## src/rtl/sum_carry_demux_pkg.sv

```systemverilog
// ============================================================================
// Module   : sum_carry_pkg
// Brief    : Shared types and constants for the sum/carry result demux.
// Revision : 1.0 - initial release
// ============================================================================
`default_nettype none

package sum_carry_pkg;

    localparam int C_BUS_W = 4;
    localparam int C_CNT_W = 8;

    typedef enum logic [1:0] {
        IDLE     = 2'b00,
        CARRY_PH = 2'b01,
        SUM_PH   = 2'b10
    } state_t;

    // A carry arrives zero-extended, so any upper bit set means a corrupt nibble.
    function automatic logic carry_malformed(input logic [C_BUS_W-1:0] nib);
        return |nib[C_BUS_W-1:1];
    endfunction

endpackage

`default_nettype wire

```

## src/rtl/sum_carry_demux_if.sv

```systemverilog
// ============================================================================
// Module   : sum_carry_demux_if
// Brief    : Result-bus and reconstructed-output bundle for sum_carry_demux.
// Revision : 1.0 - initial release
// ============================================================================
`default_nettype none

interface sum_carry_demux_if
    import sum_carry_pkg::*;
#(
    parameter int W = C_BUS_W
);

    logic         en;
    logic [W-1:0] bus_in;
    logic         sel;
    logic [W-1:0] sum_out;
    logic         cout_out;
    logic         valid;
    logic         frame_err;

    // Demux side
    modport master (
        input  en,
        input  bus_in,
        output sel,
        output sum_out,
        output cout_out,
        output valid,
        output frame_err
    );

    // Mux / consumer side
    modport slave (
        output en,
        output bus_in,
        input  sel,
        input  sum_out,
        input  cout_out,
        input  valid,
        input  frame_err
    );

endinterface

`default_nettype wire

```

## src/rtl/sum_carry_demux_dwell_counter.sv

```systemverilog
// ============================================================================
// Module   : dwell_counter
// Brief    : Phase dwell counter; flags the final cycle of a phase and wraps.
// Revision : 1.0 - initial release
// ============================================================================
`default_nettype none

module dwell_counter
    import sum_carry_pkg::*;
(
    input  logic               clk,
    input  logic               rst,
    input  logic               clear,
    input  logic [C_CNT_W-1:0] limit,
    output logic               last
);

    logic [C_CNT_W-1:0] r_count;

    assign last = (r_count == (limit - C_CNT_W'(1)));

    always_ff @(posedge clk or posedge rst) begin
        if (rst) begin
            r_count <= '0;
        end else if (clear || last) begin
            r_count <= '0;
        end else begin
            r_count <= r_count + C_CNT_W'(1);
        end
    end

endmodule

`default_nettype wire

```

## src/rtl/sum_carry_demux.sv

```systemverilog
// ============================================================================
// Module   : sum_carry_demux
// Brief    : Drives the result-mux select and rebuilds sum/carry from the bus.
// Revision : 1.0 - initial release
// ============================================================================
`default_nettype none

module sum_carry_demux
    import sum_carry_pkg::*;
#(
    parameter int DWELL = 4,
    parameter int W     = C_BUS_W
)(
    input  logic               clk,
    input  logic               rst,
    sum_carry_demux_if.master  bus
);

    localparam logic [C_CNT_W-1:0] C_LIMIT = C_CNT_W'(DWELL);

    state_t       r_state;
    state_t       w_next;
    logic         w_last;
    logic         w_clear;
    logic         w_carry_sample;
    logic         w_sum_sample;

    logic         r_carry;
    logic [W-1:0] r_sum;
    logic         r_cout;
    logic         r_valid;
    logic         r_err;
    logic         r_sel;

    // Holding the counter cleared in IDLE keeps it from free-running between frames.
    assign w_clear = (r_state == IDLE);

    dwell_counter u_dwell (
        .clk   (clk),
        .rst   (rst),
        .clear (w_clear),
        .limit (C_LIMIT),
        .last  (w_last)
    );

    always_ff @(posedge clk or posedge rst) begin
        if (rst) begin
            r_state <= IDLE;
        end else begin
            r_state <= w_next;
        end
    end

    always_comb begin
        w_next         = r_state;
        w_carry_sample = 1'b0;
        w_sum_sample   = 1'b0;
        case (r_state)
            IDLE: begin
                if (bus.en) begin
                    w_next = CARRY_PH;
                end
            end
            CARRY_PH: begin
                if (w_last) begin
                    w_carry_sample = 1'b1;
                    w_next         = SUM_PH;
                end
            end
            SUM_PH: begin
                if (w_last) begin
                    w_sum_sample = 1'b1;
                    w_next       = bus.en ? CARRY_PH : IDLE;
                end
            end
            default: begin
                w_next = IDLE;
            end
        endcase
    end

    // sel comes from a flop loaded with the next state, so it cannot glitch.
    always_ff @(posedge clk or posedge rst) begin
        if (rst) begin
            r_sel   <= 1'b0;
            r_carry <= 1'b0;
            r_sum   <= '0;
            r_cout  <= 1'b0;
            r_valid <= 1'b0;
            r_err   <= 1'b0;
        end else begin
            r_sel   <= (w_next == SUM_PH);
            r_valid <= 1'b0;
            if (w_carry_sample) begin
                r_carry <= bus.bus_in[0];
                if (carry_malformed(bus.bus_in)) begin
                    r_err <= 1'b1;
                end
            end
            if (w_sum_sample) begin
                r_sum   <= bus.bus_in;
                r_cout  <= r_carry;
                r_valid <= 1'b1;
            end
        end
    end

    assign bus.sel       = r_sel;
    assign bus.sum_out   = r_sum;
    assign bus.cout_out  = r_cout;
    assign bus.valid     = r_valid;
    assign bus.frame_err = r_err;

endmodule

`default_nettype wire
```

## src/flat_wrapper.sv

```systemverilog
// flat-port wrapper written by rule: the top's interface ports become plain ports
module sum_carry_demux_flat import sum_carry_pkg::*;
#(
    parameter int DWELL = 4,
    parameter int W     = C_BUS_W
)
  (clk, rst, bus_en, bus_bus_in, bus_sel, bus_sum_out, bus_cout_out, bus_valid, bus_frame_err);
  sum_carry_demux_if #(.W(W)) bus_i ();
  input  logic clk;
  input  logic rst;
  input wire logic [$bits(bus_i.en)-1:0] bus_en;
  input wire logic [$bits(bus_i.bus_in)-1:0] bus_bus_in;
  output wire logic [$bits(bus_i.sel)-1:0] bus_sel;
  output wire logic [$bits(bus_i.sum_out)-1:0] bus_sum_out;
  output wire logic [$bits(bus_i.cout_out)-1:0] bus_cout_out;
  output wire logic [$bits(bus_i.valid)-1:0] bus_valid;
  output wire logic [$bits(bus_i.frame_err)-1:0] bus_frame_err;
  assign bus_i.en = bus_en;
  assign bus_i.bus_in = bus_bus_in;
  assign bus_sel = bus_i.sel;
  assign bus_sum_out = bus_i.sum_out;
  assign bus_cout_out = bus_i.cout_out;
  assign bus_valid = bus_i.valid;
  assign bus_frame_err = bus_i.frame_err;
  sum_carry_demux #(.DWELL(DWELL), .W(W)) u_core (.clk(clk), .rst(rst), .bus(bus_i));
endmodule
```

## config.mk

```make
export PLATFORM = asap7
export DESIGN_NAME = sum_carry_demux_flat
export DESIGN_NICKNAME = d
export VERILOG_FILES = /design/src/rtl/sum_carry_demux_pkg.sv /design/src/rtl/sum_carry_demux_if.sv /design/src/rtl/sum_carry_demux_dwell_counter.sv /design/src/rtl/sum_carry_demux.sv /design/src/flat_wrapper.sv
export SDC_FILE = /design/constraint.sdc
export NUM_CORES = 1
export LEC_CHECK = 0
export BUFFER_PORTS_ARGS = -buffer_cell BUFx2_ASAP7_75t_R
export CORE_MARGIN = 0.75
export CORE_UTILIZATION = 35
export CORNER = BC
export DETAILED_ROUTE_END_ITERATION = 8
export PLACE_DENSITY = 0.6
export SLEW_MARGIN = 20
export SYNTH_ARGS = -nofsm -noshare
export SYNTH_HDL_FRONTEND = slang
export SYNTH_SLANG_ARGS = --single-unit
```

## constraint.sdc

```tcl
# times in ps, capacitances in fF
create_clock -name clk -period 226 [get_ports clk]
set_input_delay 22.6 -clock clk [delete_from_list [all_inputs] [get_ports clk]]
set_output_delay 22.6 -clock clk [all_outputs]
set_load 1 [all_outputs]
```

# --- Yosys cells after proc, flatten, opt, wreduce, memory -nomap -nowiden ---
# Index checks and enable logic that the tools add are counted.
totals:
  word_cells: 27
  regBits: 19
  inputBits: 7
classes:
  muxes: 10
  n_reduce_logical: 4
  add_sub_neg: 1
  n_eq_ne: 4
ops:
  columns: ["operator", "n"]
  rows:
  - ["$add A8 B1 Y8 const B", 1]
  - ["$eq A8 B2 Y1 const B", 1]
  - ["$mux W8", 1]
  - ["$mux W2", 3]
  - ["$pmux W2 S3", 1]
  - ["$mux W1", 5]
  - ["$eq A2 B2 Y1 const B", 2]
  - ["$reduce_or A3 Y1", 1]
  - ["$eq A2 B1 Y1 const B", 1]
  - ["$logic_not A2 Y1", 1]
  - ["$reduce_and A2 Y1", 1]
  - ["$logic_or A1 B1 Y1", 1]

# --- Depth between registers and ports, before layout ---
# Gate-level depths: netlist (run 1).
depth:
  ltp_word: 4
  depth_mapped: 6
  depth_no_buf: 6

# --- Cells and area by module ---
# Synthesis (run 1) repeated with hierarchy kept, for this count alone.
unflattened:
  cells_unflattened: 116
  area_unflattened_um2: 16.344
modules_own_cells:
  columns: ["module", "seq_area_each_um2", "cells_per_inst", "area_each_um2", "n_inst"]
  rows:
  - ["dwell_counter", 3.033, 63, 9.098, 1]
  - ["sum_carry_demux", 3.791, 53, 7.246, 1]

# --- Worst setup path before layout (run 1) ---
# OpenSTA, ideal clock, no wires.
synth_timing:
  path_type: "register to register"
  start: "register u_core.u_dwell.r_count[2]"
  end: "register u_core.r_sum[1], in the netlist u_core.bus.sum_out[1]"
  setup_ps: 14.6
  path_stages_with_launch: 7
  path_buffers: 0
  arrival_time_ps: 163.8
  slack_ps: 47.6
  cell_sequence: "DFFASRHQNx1 AND4x2 NAND3x2 OR3x2 INVx5 OR2x2 OA21x2"
synth_via:
  elab_chain_len: 3
synth_lines:
  columns: ["element", "line", "source"]
  rows:
  - ["from (decl)", "sum_carry_demux_dwell_counter.sv:18", "logic [C_CNT_W-1:0] r_count;"]
  - ["from (signal assigned)", "sum_carry_demux_dwell_counter.sv:28", "r_count <= r_count + C_CNT_W'(1);"]
  - ["$eq A8 B2 Y1", "sum_carry_demux_dwell_counter.sv:20", "assign last = (r_count == (limit - C_CNT_W'(1)));"]
  - ["$mux W1", "sum_carry_demux.sv:71", "if (w_last) begin"]
  - ["$mux W1", "sum_carry_demux.sv:58", "case (r_state)"]
  - ["net u_core.w_sum_sample", "sum_carry_demux.sv:26", "logic w_sum_sample;"]
  - ["to (signal assigned)", "sum_carry_demux.sv:101", "r_sum <= bus.bus_in;"]
  - ["to (decl)", "sum_carry_demux.sv:29", "logic [W-1:0] r_sum;"]
# The timed path passes the listed nets, and every way through them passes these cells.
# A chain may end at the register's enable or synchronous reset.

# --- Worst setup path after layout (run 1) ---
layout_timing:
  start: "register u_core.u_dwell.r_count[3]"
  end: "register u_core.r_sum[3], in the netlist u_core.bus.sum_out[3]"
# Same word-level chain as after synthesis.

==> impl_metrics.csv, run 1 <==
group,metric,value,unit
outcome,status,"completed",
timing,slew-limit-headroom,0.659,
finish,fin_nets,124,
clock_network,clockRootBuffer,"BUFx2",
critical_path,endpoint_kind,"flop",
global_routing,grt_max_degree,19,
routing,wl_per_cell,1.16,um
critical_path,crit_buf_inv,1,
clock_network,clock_latency,33,ps
critical_path,slowest_delay,53,ps
power,p_seq_frac,0.416,
finish,final_common_cell,"BUFx2",
critical_path,slowest_stage,"DFFASRHQNx1",
floorplanning,rows,21,
critical_path,crit_type,"flop to flop",
clock_network,cts_tree,"built",
floorplanning,initial_utilization,0.364,
timing,hold_viol,0,
floorplanning,die_y,7.39,um
power,swShare,0.336,
synth,netlist_instances,78,
clock_network,cts_buffers,3,
routing,drc,0,
critical_path,crit_path_start_kind,"flop",
synth,syn_area,12.2,sq um
floorplanning,coreArea,33.4,sq um
floorplanning,die_x,7.39,um
timing,hold_slack,11.0,ps
routing,via_per_inst,4.87,
power,pwr-share-clk,0.168,
place,port-buffer-count,14,
clock_network,cts_setup_buffers,0,
finish,area_growth,29.6,%
power,ir_worst_vdd,11.1,mV
routing,drt-total-wl,184,um
place,hpwl,139,um
power,power_frac_comb,0.416,
timing,worst_pin_slew,109,ps
place,routabilityCongestion,0.461,
critical_path,path_cells,"AND4x2 > NAND3x2 > OR3x2 > INVx5 > OR2x2 > OA21x2",
timing,slew_viol_final,0,
power,power.leakage,7.45,nW
synth,ys_seq_area_frac,0.561,
timing,setup_viol,0,
global_routing,grt_util_all_layers,0.0480,
critical_path,path_max_fanout,8,
synth,synth-seq-cells,18,
clock_network,htree_levels,1,
finish,final_cell_mix,"BUFx2, DFFASRHQNx1, TIEHIx1",
timing,rsz0062_at_grt,"false",
routing,dr.pass1.iters,2,
power,internal_power,297,uW
routing,vias,770,
timing,finClkSkew,2.46,ps
finish,stdcell_area,15.8,sq um
timing,period_share,0.835,
global_routing,overflow,0,
synth,synthDistinctLibCells,21,
finish,antennaDiodeCount,0,
timing,fmax,5300,MHz
place,place_area,15.1,sq um
routing,antenna_left,0,
worst_hold_path,hp-class,"input pin to flop",
timing,period_minus_slack,189,ps
clock_network,clock_sinks,18,
run,maxCapViolCount,0,
global_routing,grt_pass1_wl,314,um
timing,setup_tns,0,ps
critical_path,arrival,210,ps
power,power_density,28300,mW/mm^2
routing,dr.first_iter.drc_count,11,
global_routing,grt_pass1_vias,766,
synth,ys_warn_count,1,
clock_network,clkSlewWorstSetupHoldPaths,23,ps
synth,postSynthAreaPerCell,0.156,sq um
finish,drive_gt1_frac,0.397,
floorplanning,pin_count,15,
clock_network,cts_buffer_depth,2,
critical_path,crit_family,"simple AND/OR/NAND/NOR gates",
power,power_switching,150,uW
floorplanning,dieArea,54.7,sq um
critical_path,crit_required,247,ps
## final timing paths
| kind | cells past startpoint | endpoint | start | slack [ps] |
|---|---|---|---|---|
| max | 6 | u_core.bus.sum_out[3] | u_core.u_dwell.r_count[3] | 37 |
| min | 4 | u_core.r_carry | bus_bus_in[0] | 11 |
| max reg2reg | 6 | u_core.bus.sum_out[3] | u_core.u_dwell.r_count[3] | 37 |
| min reg2reg | 2 | u_core.bus.frame_err | u_core.bus.frame_err | 46 |
| max in group asynchronous | 2 | u_core.bus.frame_err | rst | 196 |
| min in group asynchronous | 2 | u_core.u_dwell.r_count[3] | rst | 12 |
## what timing repair did
item	in CTS	in global routing
hold buffers	0	3
endpoints found under the hold margin	0	3
endpoints found under the setup margin	0	0
gates resized for setup	0	0
## area by class of cell
| cell class | count | area, sq um |
|---|---|---|
| inverter | 13 | 0.627 |
| clock buffer | 4 | 0.394 |
| timing repair buffer | 17 | 1.24 |
| multi-input combinational | 46 | 4.67 |
| fill | 174 | 17.6 |
| tap | 42 | 1.22 |
| tie | 18 | 0.787 |
| sequential | 18 | 6.82 |
## per-stage QoR
step                      total power [mW]  worst slack (ps)  cells  utilization
after detailed placement             0.375              41.5    151        0.454
after global routing                 0.468              32.4    158        0.472
after floorplan                      0.335              47.6     95            -
after CTS                            0.450              38.5    155        0.466
final                                0.447              37.4    158        0.472
after global placement               0.374              43.3    151        0.454
## tightest hold or removal path: stages
cell     delay (ps)
BUFx2            10
INVx1             8
NAND2x1           6
OA21x2           11
## cell usage after synthesis
library cell | number | area, sq um
OAI21x1 | 1 | 0.117
INVx1 | 12 | 0.525
DFFASRHQNx1 | 18 | 6.82
AO21x1 | 2 | 0.175
AND3x1 | 5 | 0.437
OR3x1 | 3 | 0.262
OR2x4 | 1 | 0.117
NAND2x1 | 8 | 0.700
OR2x2 | 5 | 0.437
OR3x2 | 1 | 0.102
XOR2x2 | 2 | 0.321
OR5x1 | 1 | 0.117
TIEHIx1 | 1 | 0.0437
OA211x2 | 1 | 0.117
NOR2x1 | 1 | 0.0875
NAND3x2 | 1 | 0.292
AND4x2 | 1 | 0.117
AND5x1 | 1 | 0.117
OA21x2 | 7 | 0.714
AND2x2 | 5 | 0.437
INVx5 | 1 | 0.102
## registers in the layout (all words and copies together), names as in the netlist
signal,cells
u_core.u_dwell.r_count,8
u_core.bus.valid,1
u_core.bus.sum_out,4
u_core.bus.cout_out,1
u_core.r_state,1
u_core.bus.frame_err,1
u_core.r_carry,1
u_core.bus.sel,1
## cell families (layout without fill, tap and decap cells)
family | after synthesis | count (layout) | synth area share
buffers and inverters | 13 | 34 | 0.0516
XOR/XNOR | 2 | 2 | 0.0264
flip-flops | 18 | 18 | 0.561
AND/OR/NAND/NOR | 33 | 33 | 0.265
AO/OA/AOI/OAI | 11 | 11 | 0.0923
other | 1 | 18 | 0.00360
## power by group through the flow
stage	Clock [mW]	Sequential, mW	Combinational (mW)
2_1_floorplan	0	0.186	0.149
3_3_place_gp	0	0.189	0.185
3_5_place_dp	0	0.190	0.185
4_1_cts	0.0774	0.186	0.186
5_1_grt	0.0815	0.189	0.197
6_report	0.0751	0.186	0.186
## layer usage
layer / vias to the layer above / wire length [um] / global-route usage
M7: - / 0 / 0
M6: 0 / 0 / 0
M5: 0 / 10 / 0.0219
M4: 14 / 8 / 0.0161
M3: 27 / 88 / 0.0948
M2: 423 / 77 / 0.104
M1: 306 / - / -
Note: power is estimated with default switching activity, not from simulation.
==> inputs of run 2 (changes only) <==
--- a/config.mk
+++ b/config.mk
@@ -5,6 +5,7 @@
 export SDC_FILE = /design/constraint.sdc
 export NUM_CORES = 1
 export LEC_CHECK = 0
+export ABC_AREA = 1
 export BUFFER_PORTS_ARGS = -buffer_cell BUFx2_ASAP7_75t_R
 export CORE_MARGIN = 0.75
 export CORE_UTILIZATION = 35
==> constraint.sdc (replaced) <==
# times in ps, capacitances in fF
create_clock -name clk -period 180 [get_ports clk]
set_input_delay 18 -clock clk [delete_from_list [all_inputs] [get_ports clk]]
set_output_delay 18 -clock clk [all_outputs]
set_load 1 [all_outputs]
==> run 2 against run 1 <==
Die area up 21%; register-to-register slack got worse by 28 ps; synthesized area grew 27%; core utilization is 1.7 points lower; first-iteration DRC count increased by 91%; critical path type unchanged; critical endpoint is now u_core.u_dwell.r_count[7]; largest cell class is now multi-input gates.
==> impl_metrics.csv, run 2 <==
group,metric,value,unit
outcome,status,"completed",
clock_network,cts_buffer_depth,2,
routing,wl_per_cell,1.10,um
clock_network,clock_sinks,18,
power,p_seq_frac,0.363,
power,power_switching,275,uW
finish,fillers,231,
clock_network,clockRootBuffer,"BUFx2",
power,swShare,0.432,
critical_path,crit_required,203,ps
global_routing,grt_max_degree,19,
timing,period_minus_slack,170,ps
global_routing,grtUsagem2,0.104,
run,maxCapViolCount,0,
clock_network,cts_buffers,3,
finish,final_cell_mix,"NAND2x1, BUFx2, DFFASRHQNx1, TIEHIx1, INVx1",
critical_path,crit_path_start_kind,"flop",
global_routing,m4_usage,0.0167,
finish,area_growth,26.8,%
synth,synth-seq-cells,18,
finish,multi_input_comb_area,7.58,sq um
timing,hold_slack,1.09,ps
timing,rsz0062_at_grt,"false",
place,routabilityCongestion,0.480,
synth,postSynthAreaPerCell,0.143,sq um
clock_network,cts_tree,"built",
critical_path,path_max_fanout,10,
clock_network,clkSlewWorstSetupHoldPaths,23,ps
global_routing,grt_pass1_vias,928,
finish,largest_reg_flops,8,
routing,dr.first_iter.drc_count,21,
routing,drt-total-wl,219,um
synth,syn_area,15.5,sq um
floorplanning,rows,24,
finish,antennaDiodeCount,0,
synth,ys_warn_count,1,
synth,synthDistinctLibCells,19,
critical_path,crit_type,"flop to flop",
synth,synth.most_common_cell,"NAND2x1",
power,power.leakage,9.30,nW
routing,vias,948,
floorplanning,coreArea,43.0,sq um
finish,seq_area,6.82,sq um
finish,drive_gt1_frac,0.265,
synth,yosys.area.top_type,"DFFASRHQNx1",
critical_path,arrival,193,ps
synth,synth_common_cells,"NAND2x1, DFFASRHQNx1, INVx1",
finish,fin_nets,159,
synth,netlist.area_leader.share,0.441,
floorplanning,initial_utilization,0.359,
place,place_ws,10.4,ps
timing,setup_viol,0,
global_routing,grt_util_all_layers,0.0477,
timing,fmax,5870,MHz
synth,netlist_instances,108,
place,port-buffer-count,14,
power,internal_power,362,uW
routing,via_per_inst,4.76,
floorplanning,die_x,8.15,um
floorplanning,die_y,8.15,um
timing,setup_tns,0,ps
synth,synth_area_leaders,"DFFASRHQNx1, NAND2x1, NOR2x1",
global_routing,grt_pass1_wl,401,um
global_routing,grt_busiest_layer,"M2",
routing,drc,0,
global_routing,overflow,0,
power,power_density,32400,mW/mm^2
synth,ys_seq_area_frac,0.441,
power,power_frac_comb,0.487,
timing,fin_ws,9.61,ps
power,ir_worst_vdd,5.27,mV
clock_network,htree_levels,1,
timing,slew_viol_final,0,
synth,synthFlopType,"DFFASRHQNx1",
routing,antenna_left,0,
clock_network,clock_latency,34,ps
timing,finClkSkew,2.85,ps
timing,slew-limit-headroom,0.662,
routing,dr.pass1.iters,2,
timing,worst_pin_slew,108,ps
synth,async_flop_share,1.00,
critical_path,endpoint_kind,"flop",
timing,hold_viol,0,
finish,largest_register,"u_core.u_dwell.r_count",
floorplanning,dieArea,66.4,sq um
worst_hold_path,hp-class,"input pin to flop",
place,hpwl,173,um
floorplanning,pin_count,15,
timing,period_share,0.947,
global_routing,grtUsagem3,0.0910,
power,pwr-share-clk,0.150,
==> run 2: cell count changes after synthesis, moves of 4 or more <==
cell     change
AND3x1       -4
INVx1        +5
NAND2x1     +13
NAND3x1      +7
NOR2x1      +13
OA21x2       -7
OAI21x1      +9
OR2x2        -5
==> run 2: repair_timing <==
item,CTS,global route
hold buffers,4,0
setup buffers,0,0
endpoints found under the hold margin,5,0
resized for setup,0,0
==> run 2: power groups by stage <==
stage	Sequential [mW]	Clock, mW	Combinational [mW]
CTS	0.232	0.0977	0.313
floorplan	0.234	0	0.253
global placement	0.235	0	0.307
global route	0.235	0.103	0.329
finish	0.231	0.0953	0.310
detailed placement	0.236	0	0.310
==> run 2: cell families after synthesis <==
logic type | Yosys count | share of synthesized area
and+or+nand+nor | 52 | 0.351
xor gates and xnor gates | 4 | 0.0415
DFF | 18 | 0.441
AOI/OAI and AO/OA | 13 | 0.0980
other | 1 | 0.00283
buffers and inverters | 20 | 0.0660
==> run 2: worst max-delay path, stage by stage (launching register included) <==
cell and delay [ps]:
DFFASRHQNx1 55, NOR2x2 23, INVx3 10, NOR2x2 9, NAND2x2 24, NAND2x2 22
AOI21x1 14
==> run 2: area by class of cell <==
| class | count | share of cell area |
|---|---|---|
| inverter | 19 | 0.0446 |
| timing repair buffer | 23 | 0.0892 |
| tie | 18 | 0.0401 |
| tap | 48 | 0.0714 |
| clock buffer | 4 | 0.0201 |
| sequential | 18 | 0.348 |
| multi-input combinational | 69 | 0.387 |
==> run 2: worst paths after layout <==
path / startpoint / to / slack, ps / cells after the start
worst max register to register: u_core.u_dwell.r_count[0] / u_core.u_dwell.r_count[7] / 10 / 6
max in group asynchronous: rst / u_core.bus.sum_out[3] / 154 / 2
worst min register to register: u_core.bus.frame_err / u_core.bus.frame_err / 37 / 1
worst max-delay path: u_core.u_dwell.r_count[0] / u_core.u_dwell.r_count[7] / 10 / 6
worst min-delay path: bus_bus_in[0] / u_core.bus.sum_out[0] / 1 / 3
min in group asynchronous: rst / u_core.u_dwell.r_count[1] / 6 / 2
==> run 2: routing by layer <==
| layer | part of all wire | wire (um) |
|---|---|---|
| M6 | 0 | 0 |
| M3 | 0.49 | 107 |
| M2 | 0.42 | 91 |
| M4 | 0.050 | 11 |
| M7 | 0 | 0 |
| M5 | 0.041 | 9 |
==> run 2: per-stage QoR <==
step | cell area, sq um | utilization | power [mW] | std cells
2_1_floorplan | 16.2 | - | 0.487 | 125
3_3_place_gp | 18.9 | 0.440 | 0.542 | 191
3_5_place_dp | 18.9 | 0.440 | 0.546 | 191
4_1_cts | 19.6 | 0.456 | 0.642 | 199
5_1_grt | 19.6 | 0.456 | 0.668 | 199
6_report | 19.6 | 0.456 | 0.636 | 199
